--- config.mk ---
export PLATFORM = asap7
export DESIGN_NAME = async_fifo_reader
export DESIGN_NICKNAME = d
export VERILOG_FILES = /design/src/rtl/async_fifo_pkg.sv /design/src/rtl/fifo_rd_obuf.sv /design/src/rtl/async_fifo_reader.sv
export SDC_FILE = /design/constraint.sdc
export NUM_CORES = 1
export LEC_CHECK = 0
export BUFFER_PORTS_ARGS = -buffer_cell BUFx2_ASAP7_75t_R
export CAP_MARGIN = 25
export CORE_MARGIN = 1.5
export CORE_UTILIZATION = 33
export CORNER = BC
export CTS_CLUSTER_SIZE = 30
export DETAILED_ROUTE_END_ITERATION = 12
export GPL_TIMING_DRIVEN = 1
export SLEW_MARGIN = 40
export SYNTH_ARGS = -nofsm -noshare
export SYNTH_HDL_FRONTEND = slang
export SYNTH_SLANG_ARGS = --single-unit
--- constraint.sdc ---
# times in ps, capacitances in fF
create_clock -name rd_clk -period 180 [get_ports rd_clk]
set_clock_uncertainty 10 [all_clocks]
set_input_delay 9 -clock rd_clk [delete_from_list [all_inputs] [get_ports rd_clk]]
set_output_delay 9 -clock rd_clk [all_outputs]
set_load 2 [all_outputs]
--- src/rtl/async_fifo_pkg.sv ---
// Shared definitions for the async FIFO and its read-side controller.
package async_fifo_pkg;

  localparam int DEF_WIDTH     = 8;
  localparam int DEF_FIFO_SIZE = 16;

  typedef enum logic [1:0] {
    ST_IDLE  = 2'd0,
    ST_RUN   = 2'd1,
    ST_DRAIN = 2'd2
  } rd_state_e;

endpackage

--- src/rtl/fifo_rd_obuf.sv ---
// Two-entry push/pop buffer holding words captured from the FIFO read port.
module fifo_rd_obuf #(
  parameter int WIDTH = 8
) (
  input  logic             clk,
  input  logic             rst_n,
  input  logic             push,
  input  logic [WIDTH-1:0] push_data,
  input  logic             pop,
  output logic [WIDTH-1:0] head,
  output logic [1:0]       occ
);

  logic [WIDTH-1:0] mem_q [2];
  logic [WIDTH-1:0] mem_d [2];
  logic             rd_ptr_q, rd_ptr_d;
  logic             wr_ptr_q, wr_ptr_d;
  logic [1:0]       occ_q, occ_d;

  always_comb begin
    mem_d    = mem_q;
    rd_ptr_d = rd_ptr_q;
    wr_ptr_d = wr_ptr_q;
    occ_d    = occ_q;
    if (push) begin
      mem_d[wr_ptr_q] = push_data;
      wr_ptr_d        = ~wr_ptr_q;
    end
    if (pop) begin
      rd_ptr_d = ~rd_ptr_q;
    end
    // Simultaneous push and pop leaves the occupancy unchanged.
    case ({push, pop})
      2'b10:   occ_d = occ_q + 2'd1;
      2'b01:   occ_d = occ_q - 2'd1;
      default: occ_d = occ_q;
    endcase
  end

  always_ff @(posedge clk or negedge rst_n) begin
    if (!rst_n) begin
      mem_q[0] <= '0;
      mem_q[1] <= '0;
      rd_ptr_q <= 1'b0;
      wr_ptr_q <= 1'b0;
      occ_q    <= 2'd0;
    end else begin
      mem_q[0] <= mem_d[0];
      mem_q[1] <= mem_d[1];
      rd_ptr_q <= rd_ptr_d;
      wr_ptr_q <= wr_ptr_d;
      occ_q    <= occ_d;
    end
  end

  assign head = mem_q[rd_ptr_q];
  assign occ  = occ_q;

endmodule

--- src/rtl/async_fifo_reader.sv ---
// Read-domain controller: fetches from the async FIFO without underflow and
// presents the words as a valid/ready stream with a burst-end marker.
module async_fifo_reader
  import async_fifo_pkg::*;
#(
  parameter int WIDTH     = DEF_WIDTH,
  parameter int BURST_LEN = 4,
  parameter int CNT_WIDTH = 16
) (
  input  logic                 rd_clk,
  input  logic                 res_n,
  input  logic                 en,
  input  logic                 empty,
  input  logic                 underflow,
  input  logic [WIDTH-1:0]     rdata,
  output logic                 rd_en,
  output logic [WIDTH-1:0]     m_data,
  output logic                 m_valid,
  input  logic                 m_ready,
  output logic                 m_last,
  output logic                 busy,
  output logic [CNT_WIDTH-1:0] word_cnt,
  output logic                 err,
  output rd_state_e            dbg_state
);

  // Stream handshake: a beat transfers on every rd_clk edge where
  // m_valid and m_ready are both 1; m_data/m_last hold while m_valid && !m_ready.

  localparam int BIDX_W = (BURST_LEN > 1) ? $clog2(BURST_LEN) : 1;
  localparam logic [BIDX_W-1:0] BIDX_LAST = BIDX_W'(BURST_LEN - 1);

  rd_state_e            state_q, state_d;
  logic                 pend_q, pend_d;
  logic [BIDX_W-1:0]    bidx_q, bidx_d;
  logic [CNT_WIDTH-1:0] word_cnt_q, word_cnt_d;
  logic                 err_q, err_d;

  logic [1:0]           occ;
  logic                 pop;
  logic [2:0]           fill;

  fifo_rd_obuf #(.WIDTH(WIDTH)) u_obuf (
    .clk       (rd_clk),
    .rst_n     (res_n),
    .push      (pend_q),
    .push_data (rdata),
    .pop       (pop),
    .head      (m_data),
    .occ       (occ)
  );

  assign m_valid = (occ != 2'd0);
  assign pop     = m_valid & m_ready;

  // Words already owed to the buffer after this edge; a new read must fit.
  assign fill  = {1'b0, occ} + {2'b00, pend_q} - {2'b00, pop};
  assign rd_en = (state_q == ST_RUN) & ~empty & (fill < 3'd2);

  always_comb begin
    state_d = state_q;
    case (state_q)
      ST_IDLE: begin
        if (en) state_d = ST_RUN;
      end
      ST_RUN: begin
        if (!en) state_d = ST_DRAIN;
      end
      ST_DRAIN: begin
        if (en) begin
          state_d = ST_RUN;
        end else if ((occ == 2'd0) && !pend_q) begin
          state_d = ST_IDLE;
        end
      end
      default: state_d = ST_IDLE;
    endcase
  end

  always_comb begin
    pend_d     = rd_en;
    bidx_d     = bidx_q;
    word_cnt_d = word_cnt_q;
    err_d      = err_q | underflow;
    if (pop) begin
      bidx_d     = (bidx_q == BIDX_LAST) ? '0 : bidx_q + 1'b1;
      word_cnt_d = word_cnt_q + {{(CNT_WIDTH-1){1'b0}}, 1'b1};
    end
  end

  always_ff @(posedge rd_clk or negedge res_n) begin
    if (!res_n) begin
      state_q    <= ST_IDLE;
      pend_q     <= 1'b0;
      bidx_q     <= '0;
      word_cnt_q <= '0;
      err_q      <= 1'b0;
    end else begin
      state_q    <= state_d;
      pend_q     <= pend_d;
      bidx_q     <= bidx_d;
      word_cnt_q <= word_cnt_d;
      err_q      <= err_d;
    end
  end

  assign m_last    = m_valid & (bidx_q == BIDX_LAST);
  assign busy      = (state_q != ST_IDLE);
  assign word_cnt  = word_cnt_q;
  assign err       = err_q;
  assign dbg_state = state_q;

endmodule
* Word level (Yosys, flattened, before mapping)
Cells that the tools add are included.
Operators by class: add/subtract/negate cells 6, $lt $le $gt $ge 4, eq/ne operators 8, mux-type cells 13, bitwise operators 10, reductions and logical operators 9
Operator list (count):
- 8-bit two-way mux | 4
- 16-bit by 1-bit adder with 16-bit output (second input constant) | 1
- 16-bit bitwise mux | 1
- 2-bit two-way mux | 5
- 8-bit demux with 1-bit select | 1
- 2-bit equality test (second input constant) | 3
- 2-bit one-hot mux with 3 select lines | 1
- 2-bit nonzero test | 3
- 2-bit by 1-bit adder with 2-bit output (second input constant) | 2
- 1-bit AND | 4
- 2-bit by 1-bit equality test with 1-bit output (second input constant) | 2
- 2-bit greater-or-equal comparator (second input constant) | 2
- 2-bit zero test | 2
- 2-bit != test (second input constant) | 2
- 1-bit inverter with 2-bit output | 2
- 2-bit one-hot mux with 2 select lines | 1
- 2-bit by 1-bit adder with 3-bit output | 1
- 3-bit by 2-bit < comparator with 1-bit output (second input constant) | 1
- 3-bit != test (second input constant) | 1
- 1-bit inverter | 3
- 3-bit AND reduction | 1
- 3-bit by 1-bit subtractor with 3-bit output | 1
- 1-bit logical AND | 2
- 2-bit by 1-bit < comparator with 1-bit output (second input constant) | 1
- 3 further kinds | 3
Word-level totals: flip-flop bits (word level) 42, input bits 14, output and inout port bits 31

* Logic depth before layout (Yosys ltp)
Gate-level depths: netlist of run 1.
word-level depth 6, mapped depth 6, depth with buffers taken out 5

* Modules after synthesis
Synthesis of run 1 repeated with hierarchy kept, for this count alone.
Second synthesis, totals: cell total of the unflattened synthesis 200, area, all modules 30.997 um^2
By module, submodules not included:
- async_fifo_reader | times used 1, cells an instance 101, area an instance 15.878 um^2, sequential area each 8.340 um^2
- fifo_rd_obuf | times used 1, cells an instance 99, area an instance 15.119 um^2, sequential area each 7.582 um^2

* Worst setup path before layout of run 1
Ideal clock, no wire load.
path kind register to register, start point reg word_cnt_q[0], in the netlist word_cnt[0], end point reg word_cnt_q[15], in the netlist word_cnt[15], library setup time 15.3 ps, data arrival time 173.8 ps, slack -19.1 ps, cell stages (with the launch flop) 6, clock period less this slack 199.1 ps, cells stage by stage DFFASRHQNx1 OR5x1 OR4x1 BUFx6f OR5x1 XNOR2x1
On the way: longest elaborated chain between the ends 1
Ends and longest elaborated chain:
- from (decl) | RTL line async_fifo_reader.sv:36 | logic [CNT_WIDTH-1:0] word_cnt_q, word_cnt_d;
- from (signal assigned) | RTL line async_fifo_reader.sv:102 | word_cnt_q <= word_cnt_d;
- 16-bit by 1-bit adder with 16-bit output | RTL line async_fifo_reader.sv:87 | word_cnt_d = word_cnt_q + {{(CNT_WIDTH-1){1'b0}}, 1'b1};
No other way between the ends. A chain may end at the register's enable or synchronous reset.

* Worst setup path in the final report of run 1
start point reg word_cnt_q[4], in the netlist word_cnt[4], end point reg word_cnt_q[15], in the netlist word_cnt[15]
Same word-level chain as after synthesis.

==> results.py, run 1 <==
metrics = {
    "clocking": {
        "clk_latency_ps": 39,
        "cts_buffers": 5,
        "cts_root_buf": "BUFx2",
        "clock_sinks": 42,
        "clk_pin_slew_worst_paths_ps": 28,
        "htreeDepth": 2,
        "cts.path.max_buffers": 2,
        "cts_tree": "built",
    },
    "synth": {
        "syn-cell-area_um2": 29.5,
        "synth_cell_types": 23,
        "seq_area_frac_synth_pct": 54.0,
        "avgSynthCellArea_um2": 0.153,
        "ys_warn_count": 1,
        "ys_seq_elements": 42,
        "synth_cells": 193,
    },
    "setup_path": {
        "cp-start-kind": "flip-flop",
        "end_kind": "flip-flop",
        "critical_path.top_delay_family": "simple AND/OR/NAND/NOR gates",
        "worstSetupPathType": "flip-flop to flip-flop",
        "critPathBufInv": 0,
        "path_depth": 4,
        "cpMostUsedCell": "OR5x1",
        "worstPathMaxFanout": 8,
        "crit-reg2reg-launch": "word_cnt[4]$_DFFE_PN0P_",
        "reg2reg_slack_ps": -15,
        "rr_endpoint": "word_cnt[15]$_DFFE_PN0P_",
        "critPathRequiredTime_ps": 196,
        "crit_chain": "OR5x1 -> OR4x2 -> OR5x1 -> XNOR2x1",
        "crit_slowest_cell": "DFFASRHQNx1",
        "arrival_ps": 211,
        "slowest_delay_ps": 46,
        "reg2reg_depth": 4,
    },
    "die": {
        "top_level_ports": 45,
        "core_um2": 86.3,
        "die_h_um": 12.5,
        "fp-row-count": 34,
        "initial_core_util_pct": 34.2,
        "die_area_um2": 155,
        "fp.dieW_um": 12.5,
    },
    "timing": {
        "timing.final.ws_setup_ps": -15.3,
        "drv_slew": 0,
        "max_slew_margin_pct": 57.3,
        "setup_viol": 8,
        "rsz0062_at_grt": "yes",
        "fin_crit_ps": 195,
        "max_freq_mhz": 5120,
        "finalHoldViolCount": 0,
        "worst_slew_pin_slew_ps": 137,
        "fin_crit_sh_pct": 109,
        "setup_tns_ps": -88.7,
    },
    "final_layout": {
        "antenna_cells": 0,
        "fillers": 501,
        "nets": 359,
        "final_cell_area_um2": 42.8,
        "layout-drive-gt1-share_pct": 48.6,
        "final_common_cell": "BUFx2",
        "layout_common_cells": "BUFx2 (84), DFFASRHQNx1 (42), TIEHIx1 (42)",
        "synthToLayoutAreaGrowth_pct": 45.2,
    },
    "power": {
        "peakVddDrop_v": 0.0105,
        "p_leak_uw": 0.0217,
        "p_per_area_nw_per_um2": 44200,
    },
    "status": {
        "status": "finished with violations",
        "violations": "setup timing",
    },
    "global_route": {
        "grt_pass1_wl_um": 909,
        "grt_max_degree": 43,
        "grt-ovfl-total": 0,
        "track_usage_pct": 4.49,
        "grt_pass1_vias": 2069,
    },
    "route": {
        "ant_nets": 0,
        "drtPass1Iterations": 3,
        "wl_per_cell_um": 1.33,
        "first_iter_violations": 16,
        "m2Wirelength_um": 218,
        "vias_per_cell": 5.12,
        "vias": 2120,
        "wl_m4_um": 50,
        "route.detailed.drc": 0,
        "m3_length_um": 266,
        "drt_wl_total_um": 550,
    },
    "place": {
        "place_congestion": 0.542,
        "io_buffer_count": 44,
        "hpwl_um": 390,
        "placed_area_um2": 37.6,
    },
    "hold_path": {
        "min_path_type": "input pin to flip-flop",
        "min_path_cells": 5,
        "worst_hold_path.endpoint": "u_obuf.mem_q[3]$_DFFE_PN0P_",
        "min_from": "rdata[3]",
    },
    "job": {
        "cap_violations": 0,
    },
}
==> power breakdown <==
part           total [uW]  internal (uW)  leakage, uW  switching [uW]
clock network         218            107     0.000641             111
logic                1010            592       0.0162             420
registers             663            544      0.00491             119
total                1890           1240       0.0217             649
==> cell type report <==
class | instances | area [um^2] | area share (%)
multi-input combinational | 107 | 12.0 | 28.0
tie | 42 | 1.84 | 4.29
timing repair buffer | 110 | 8.60 | 20.1
clock buffer | 8 | 0.846 | 1.97
sequential | 42 | 15.9 | 37.2
inverter | 37 | 1.63 | 3.81
tap | 68 | 1.98 | 4.63
==> tightest hold or removal path, stage by stage <==
cell and delay [ps]:
BUFx2 10, BUFx2 12, BUFx2 12, BUFx2 13
AO21x1 14
==> sequential cells by signal, indices dropped and copies added, names as in the netlist <==
| signal | count |
|---|---|
| word_cnt | 16 |
| u_obuf.rd_ptr_q | 1 |
| u_obuf.occ | 2 |
| bidx_q | 2 |
| pend_q | 1 |
| u_obuf.wr_ptr_q | 1 |
| u_obuf.mem_q | 16 |
| dbg_state | 2 |
| err | 1 |
==> routing by layer <==
metal / vias up / share of wire, % / GRT usage (%)
M1: 852 / - / -
M2: 1153 / 40 / 9.26
M3: 88 / 48 / 9.10
M4: 27 / 9.1 / 2.38
M5: 0 / 2.7 / 1.19
M6: 0 / 0 / 0
M7: - / 0 / 0
==> logic make-up (layout without fill, tap and decap cells) <==
kind of cell,Yosys count,in the layout,synth area share [%]
AND/OR/NAND/NOR,55,55,17.5
buffers and inverters,43,155,7.22
flip-flops,42,42,54.0
AO/OA/AOI/OAI,33,33,10.6
XOR/XNOR,19,19,10.5
other,1,42,0.148
==> worst max path at each step <==
stage                                       start                  endpoint  slack, ps
after floorplan           word_cnt[0]$_DFFE_PN0P_  word_cnt[15]$_DFFE_PN0P_        -19
after global placement    word_cnt[4]$_DFFE_PN0P_  word_cnt[15]$_DFFE_PN0P_        -17
after detailed placement  word_cnt[4]$_DFFE_PN0P_  word_cnt[15]$_DFFE_PN0P_        -19
after CTS                 word_cnt[4]$_DFFE_PN0P_  word_cnt[15]$_DFFE_PN0P_        -18
after global routing      word_cnt[4]$_DFFE_PN0P_  word_cnt[15]$_DFFE_PN0P_        -20
final                     word_cnt[4]$_DFFE_PN0P_  word_cnt[15]$_DFFE_PN0P_        -15
==> repair_timing <==
action,4_1_cts,5_1_grt
resized for setup,6,18
setup buffers,2,2
pin swaps,7,7
gates cloned,0,1
hold buffers,44,0
setup endpoints to repair,18,18
endpoints found under the hold margin,63,0
==> through the flow <==
step                      total power, uW  std cells  util, %  setup slack (ps)  hold slack (ps)
after CTS                            1840        411     48.7             -17.7             4.31
final                                1890        414     49.7             -15.3             5.82
after detailed placement             1550        357     43.6             -18.9             12.6
after global routing                 1970        414     49.7             -20.5             4.33
after floorplan                      1280        234        -             -19.1            -17.9
after global placement               1540        357     43.6             -17.1             12.4
==> synth_stat cells, drive strengths merged <==
cell type	instances	area (um^2)
AO21	19	1.66
OR3	9	0.875
INV	37	1.62
NAND2	9	0.787
OA211	1	0.117
OR4	4	0.452
OA21	12	1.22
XNOR2	17	2.78
TIEHI	1	0.0437
OAI21	1	0.117
BUF	6	0.510
AND2	6	0.525
NOR2	20	1.75
AND4	3	0.306
NOR3	1	0.160
OR2	1	0.0875
DFFASRHQN	42	15.9
XOR2	2	0.321
OR5	2	0.233
No activity file was read; power rests on OpenSTA's default activity.
==> inputs of run 2 (changes only) <==
--- a/config.mk
+++ b/config.mk
@@ -5,10 +5,11 @@
 export SDC_FILE = /design/constraint.sdc
 export NUM_CORES = 1
 export LEC_CHECK = 0
+export ABC_AREA = 1
 export BUFFER_PORTS_ARGS = -buffer_cell BUFx2_ASAP7_75t_R
 export CAP_MARGIN = 25
 export CORE_MARGIN = 1.5
-export CORE_UTILIZATION = 33
+export CORE_UTILIZATION = 35
 export CORNER = BC
 export CTS_CLUSTER_SIZE = 30
 export DETAILED_ROUTE_END_ITERATION = 12
==> run 2 against run 1 <==
Net effect:
- the flow finishes with violations (hold timing, setup timing)
- first-iteration DRC count grew 63%
- sequential share of layout area shrank 1.2 points
- worst hold slack lost 7.2 ps
- critical path depth is the same
- final area grew 3.3%
- register-to-register slack gained 5 ps
- largest power group unchanged
==> results.py, run 2 <==
metrics = {
    "synth": {
        "synth_comb_area_leader": "simple AND/OR/NAND/NOR gates",
        "syn-cell-area_um2": 31.4,
        "seq_area_frac_synth_pct": 50.8,
        "async_reset_ff_share_pct": 100,
        "ys_seq_elements": 42,
        "synthAdderAreaFrac_pct": 0,
        "yosysMostFrequentCell": "DFFASRHQNx1",
        "avgSynthCellArea_um2": 0.158,
        "synth-compound-area-share_pct": 11.4,
        "synth_top_area_share_pct": 50.8,
        "synthTopCellsByArea": "DFFASRHQNx1 (51%), NAND2x1 (8.4%), XOR2x2 (8.2%)",
        "synth_cell_types": 25,
        "synth-xor-area-share_pct": 9.30,
        "yosys.area_share.simple_pct": 23.9,
        "synth_commonest_cells": "DFFASRHQNx1 (42), NAND2x1 (30), INVx1 (24), OA21x2 (19), NOR2x1 (18)",
        "yosysTopAreaCell": "DFFASRHQNx1",
        "synth_cells": 199,
        "ys.flop_type": "DFFASRHQNx1",
        "ys_warn_count": 1,
    },
    "place": {
        "place_congestion": 0.521,
        "placedCellCount": 358,
        "io_buffer_count": 44,
        "hpwl_um": 417,
    },
    "timing": {
        "holdWs_ps": -1.37,
        "timing.final.ws_setup_ps": -20.5,
        "fin_crit_sh_pct": 111,
        "max_slew_margin_pct": 55.9,
        "fin_crit_ps": 200,
        "worst_slew_pin_slew_ps": 141,
        "drv_slew": 0,
        "setup_viol": 11,
        "max_freq_mhz": 4990,
        "setup_tns_ps": -77.9,
        "rsz0062_at_grt": "yes",
        "finalHoldViolCount": 3,
    },
    "setup_path": {
        "worstPathMaxFanout": 4,
        "slowest_delay_ps": 54,
        "arrival_ps": 181,
        "rr_endpoint": "word_cnt[10]$_DFFE_PN0P_",
        "reg2reg_slack_ps": -10,
        "worstSetupPathType": "flip-flop to output port",
        "end_kind": "output port",
        "crit_slowest_cell": "DFFASRHQNx1",
        "crit-reg2reg-launch": "u_obuf.occ[0]$_DFFE_PN0P_",
        "reg2reg_depth": 6,
        "cp-start-kind": "flip-flop",
        "critPathRequiredTime_ps": 161,
        "crit_chain": "OR3x4 -> AO21x2 -> AND4x1 -> BUFx3",
    },
    "route": {
        "vias_per_cell": 5.25,
        "route.detailed.drc": 0,
        "m3_length_um": 290,
        "wl_m4_um": 41,
        "drtPass1Iterations": 2,
        "wl_per_cell_um": 1.39,
        "vias": 2210,
        "ant_nets": 0,
        "first_iter_violations": 26,
        "m2Wirelength_um": 223,
        "drt_wl_total_um": 584,
    },
    "die": {
        "die_area_um2": 155,
        "fp-row-count": 34,
        "initial_core_util_pct": 36.2,
        "top_level_ports": 45,
        "fp.dieW_um": 12.5,
        "core_um2": 86.8,
        "die_h_um": 12.5,
    },
    "clocking": {
        "cts_root_buf": "BUFx2",
        "clk_latency_ps": 40,
        "cts.path.max_buffers": 2,
        "cts_tree": "built",
        "htreeDepth": 2,
        "clk_pin_slew_worst_paths_ps": 30,
        "cts_buffers": 5,
        "clock_sinks": 42,
    },
    "global_route": {
        "grt-ovfl-total": 0,
        "grt_pass1_wl_um": 966,
        "grt_pass1_vias": 2182,
        "m2_usage_pct": 10.0,
        "gr-usage-m3_pct": 9.94,
        "top_usage_layer": "M2",
        "m4_usage_pct": 2.03,
        "track_usage_pct": 4.87,
        "grt_max_degree": 43,
    },
    "final_layout": {
        "synthToLayoutAreaGrowth_pct": 41.1,
        "nets": 366,
        "final_util_pct": 51.0,
        "antenna_cells": 0,
        "layout_common_cells": "BUFx2 (84), DFFASRHQNx1 (42), TIEHIx1 (42)",
        "fillers": 510,
        "instances_no_fill": 421,
        "multiInputGateArea_um2": 14.2,
        "layout-drive-gt1-share_pct": 49.3,
        "register_area_um2": 15.9,
        "final_common_cell": "BUFx2",
    },
    "power": {
        "p_leak_uw": 0.0238,
        "power.total_uw": 1770,
        "p_per_area_nw_per_um2": 39900,
        "peakVddDrop_v": 0.00844,
    },
    "status": {
        "violations": "hold timing, setup timing",
        "status": "finished with violations",
    },
    "job": {
        "cap_violations": 0,
    },
    "hold_path": {
        "min_path_type": "input pin to asynchronous set/reset pin",
    },
}
[run 2: worst max-delay path by stage]
stage / startpoint / to / cells past startpoint
floorplan: u_obuf.occ[1]$_DFFE_PN0P_ / word_cnt[10]$_DFFE_PN0P_ / 4
global placement: u_obuf.occ[0]$_DFFE_PN0P_ / word_cnt[15]$_DFFE_PN0P_ / 6
detailed placement: u_obuf.occ[0]$_DFFE_PN0P_ / word_cnt[15]$_DFFE_PN0P_ / 6
CTS: pend_q$_DFF_PN0_ / rd_en / 4
global route: pend_q$_DFF_PN0_ / rd_en / 4
finish: pend_q$_DFF_PN0_ / rd_en / 4
[run 2: power breakdown]
part | leakage [uW] | internal [uW] | switching, uW
Combinational | 0.0184 | 529 | 410
Clock | 0.000375 | 51.8 | 120
Sequential | 0.00501 | 530 | 125
Total | 0.0238 | 1110 | 655
[run 2: layout make-up]
cell class | instances | area share, %
Inverter | 25 | 2.54
Tie cell | 42 | 4.15
Timing Repair Buffer | 109 | 19.4
Clock inverter | 2 | 0.362
Sequential cell | 42 | 36.0
Clock buffer | 6 | 0.988
Multi-Input combinational cell | 127 | 32.1
Tap cell | 68 | 4.48
[run 2: routing by layer]
layer	part of all wire (%)	vias to the layer above
M1	-	876
M2	38	1221
M3	50	83
M4	7.0	30
M5	4.8	0
M6	0	0
M7	0	-
[run 2: cells by family (layout without fill, tap and decap cells)]
logic type | count (synthesis) | count (layout)
other cells | 1 | 42
xor+xnor | 18 | 18
simple gates | 76 | 76
flops | 42 | 42
compound gates | 33 | 33
buf+inv | 29 | 142
[run 2: worst max-delay path: cells and delay by family, from the launching register on]
| family | cells | cell delay (ps) |
|---|---|---|
| DFF | 1 | 54 |
| buffers and inverters | 1 | 15 |
| and+or+nand+nor | 2 | 51 |
| AOI/OAI and AO/OA | 1 | 21 |
[run 2: stage by stage]
stage	area [um^2]	setup slack (ps)
finish	44.3	-20.5
global placement	39.0	11.4
floorplan	33.2	-2.18
CTS	43.3	-25.9
detailed placement	39.0	9.08
global route	44.3	-28.6
[run 2: timing repair]
item / in CTS / in global routing
setup endpoints to repair: 2 / 26
pin swaps: 5 / 6
setup buffers: 8 / 6
gates resized for setup: 1 / 14
hold endpoints to repair: 64 / 0
hold buffers: 41 / 0
==> inputs of run 3 (changes only) <==
==> constraint.sdc (replaced) <==
# times in ps, capacitances in fF
create_clock -name rd_clk -period 230 [get_ports rd_clk]
set_clock_uncertainty 10 [all_clocks]
set_input_delay 11.5 -clock rd_clk [delete_from_list [all_inputs] [get_ports rd_clk]]
set_output_delay 11.5 -clock rd_clk [all_outputs]
set_load 2 [all_outputs]
==> run 3 against run 2 <==
Net effect:
- final area fell by 4.5%
- first-iteration DRC count rose by 96%
- critical path depth did not move
- core utilization fell by 2.3 points
- non-clock buffer count fell by 16
- sequential power fell by 21%
- largest cell class unchanged
- total power fell by 27%
- sequential share of layout area rose by 1.7 points
- global-route usage fell by 0.16 points
- cell count fell by 4.0%
- register-to-register slack improved by 50 ps
- the run now ends clean
- flip-flop and latch count did not move
==> results.py, run 3 (synthesized netlist as in run 2, its figures left out) <==
metrics = {
    "route": {
        "m2Wirelength_um": 225,
        "vias": 2090,
        "wl_per_cell_um": 1.39,
        "route.detailed.drc": 0,
        "first_iter_violations": 51,
        "vias_per_cell": 5.17,
        "ant_nets": 0,
        "drt_wl_total_um": 563,
        "m3_length_um": 254,
        "routed.top_layer": "M5",
        "drtPass1Iterations": 2,
        "wl_m4_um": 49,
    },
    "hold_path": {
        "min_path_type": "input pin to asynchronous set/reset pin",
    },
    "timing": {
        "rsz0062_at_grt": "no",
        "setup_viol": 0,
        "fin_crit_sh_pct": 92.8,
        "setup_tns_ps": 0,
        "fin_crit_ps": 213,
        "finalHoldViolCount": 0,
        "max_freq_mhz": 4690,
        "drv_slew": 0,
        "worst_slew_pin_slew_ps": 107,
        "max_slew_margin_pct": 66.6,
    },
    "clocking": {
        "cts.path.max_buffers": 2,
        "cts_buffers": 5,
        "cts_root_buf": "BUFx2",
        "clk_pin_slew_worst_paths_ps": 26,
        "postCtsSetupBuffers": 0,
        "cts_tree": "built",
        "cts_resized": 0,
        "clock_sinks": 42,
        "clk_latency_ps": 39,
        "htreeDepth": 2,
    },
    "place": {
        "io_buffer_count": 44,
        "hpwl_um": 405,
        "placed_area_um2": 38.2,
        "place_congestion": 0.528,
    },
    "setup_path": {
        "crit_slowest_cell": "DFFASRHQNx1",
        "worstSetupPathType": "flip-flop to output port",
        "critical_path.top_delay_family": "flip-flops",
        "end_kind": "output port",
        "reg2reg_slack_ps": 40,
        "crit_chain": "OR3x4 -> AO21x1 -> AND4x1 -> BUFx2",
        "worstPathMaxFanout": 5,
        "slowest_delay_ps": 59,
        "critPathRequiredTime_ps": 209,
        "arrival_ps": 192,
        "cp-start-kind": "flip-flop",
        "critPathBufInv": 1,
    },
    "power": {
        "peakVddDrop_v": 0.00677,
        "p_per_area_nw_per_um2": 30600,
        "p_leak_uw": 0.0213,
        "power.total_uw": 1290,
    },
    "final_layout": {
        "final_util_pct": 48.7,
        "nets": 350,
        "antenna_cells": 0,
        "layout-drive-gt1-share_pct": 45.8,
        "final_cell_area_um2": 42.3,
        "multiInputGateArea_um2": 14.0,
        "fillers": 514,
        "layout_common_cells": "BUFx2 (96), DFFASRHQNx1 (42), TIEHIx1 (42)",
        "register_area_um2": 15.9,
        "final_common_cell": "BUFx2",
        "synthToLayoutAreaGrowth_pct": 34.8,
    },
    "die": {
        "die_h_um": 12.5,
        "top_level_ports": 45,
        "die_area_um2": 155,
        "fp-row-count": 34,
        "initial_core_util_pct": 36.2,
        "fp.dieW_um": 12.5,
        "core_um2": 86.8,
    },
    "job": {
        "cap_violations": 0,
    },
    "global_route": {
        "track_usage_pct": 4.71,
        "grt-ovfl-total": 0,
        "grt_pass1_wl_um": 941,
        "grt_max_degree": 26,
        "grt_pass1_vias": 2082,
    },
    "status": {
        "status": "completed",
    },
}
run 3: layout make-up:
class                      count  area share, %
timing repair buffer          93           16.1
clock inverter                 1          0.172
tap                           68           4.69
tie                           42           4.35
sequential                    42           37.7
inverter                      25           2.62
multi-input combinational    127           33.1
clock buffer                   6           1.28
run 3: routing by layer:
layer	global-route usage, %	vias to the layer above
M7	0	-
M6	0	0
M5	1.90	0
M4	1.95	30
M3	8.96	93
M2	10.4	1121
M1	-	846
run 3: path summary, 6_finish.rpt:
kind                                           start                      endpoint  cells after the start
max                        u_obuf.occ[0]$_DFFE_PN0P_                         rd_en                      4
min                                            res_n  u_obuf.mem_q[13]$_DFFE_PN0P_                      4
max reg2reg                         pend_q$_DFF_PN0_  u_obuf.mem_q[11]$_DFFE_PN0P_                      4
min reg2reg                    bidx_q[1]$_DFFE_PN0P_         bidx_q[1]$_DFFE_PN0P_                      1
max in group asynchronous                      res_n       word_cnt[3]$_DFFE_PN0P_                      5
min in group rd_clk                               en      dbg_state[0]$_DFFE_PN0P_                      5
run 3: stage by stage:
step / hold slack [ps] / setup slack [ps] / std cells
3_3_place_gp: 10.9 / 54.3 / 350
2_1_floorplan: -15.4 / 44.9 / 240
6_report: 5.04 / 16.6 / 404
5_1_grt: 5.94 / 9.12 / 404
4_1_cts: 5.30 / 15.7 / 404
3_5_place_dp: 11.0 / 51.7 / 350
run 3: worst register-to-register path, stage by stage, from the launching register on:
cell         delay, ps
DFFASRHQNx1         58
INVx1               15
NAND2x1             50
OA21x2              33
BUFx2               13
run 3: repair_timing:
item                                    CTS  global route
hold buffers                             47             0
hold endpoints to repair                 63             0
endpoints found under the setup margin    0             0
run 3: where the power goes:
part | switching [uW] | total [uW] | internal, uW
combinational | 293 | 635 | 342
clock | 86.6 | 138 | 51.5
sequential | 105 | 519 | 415
total | 484 | 1290 | 808
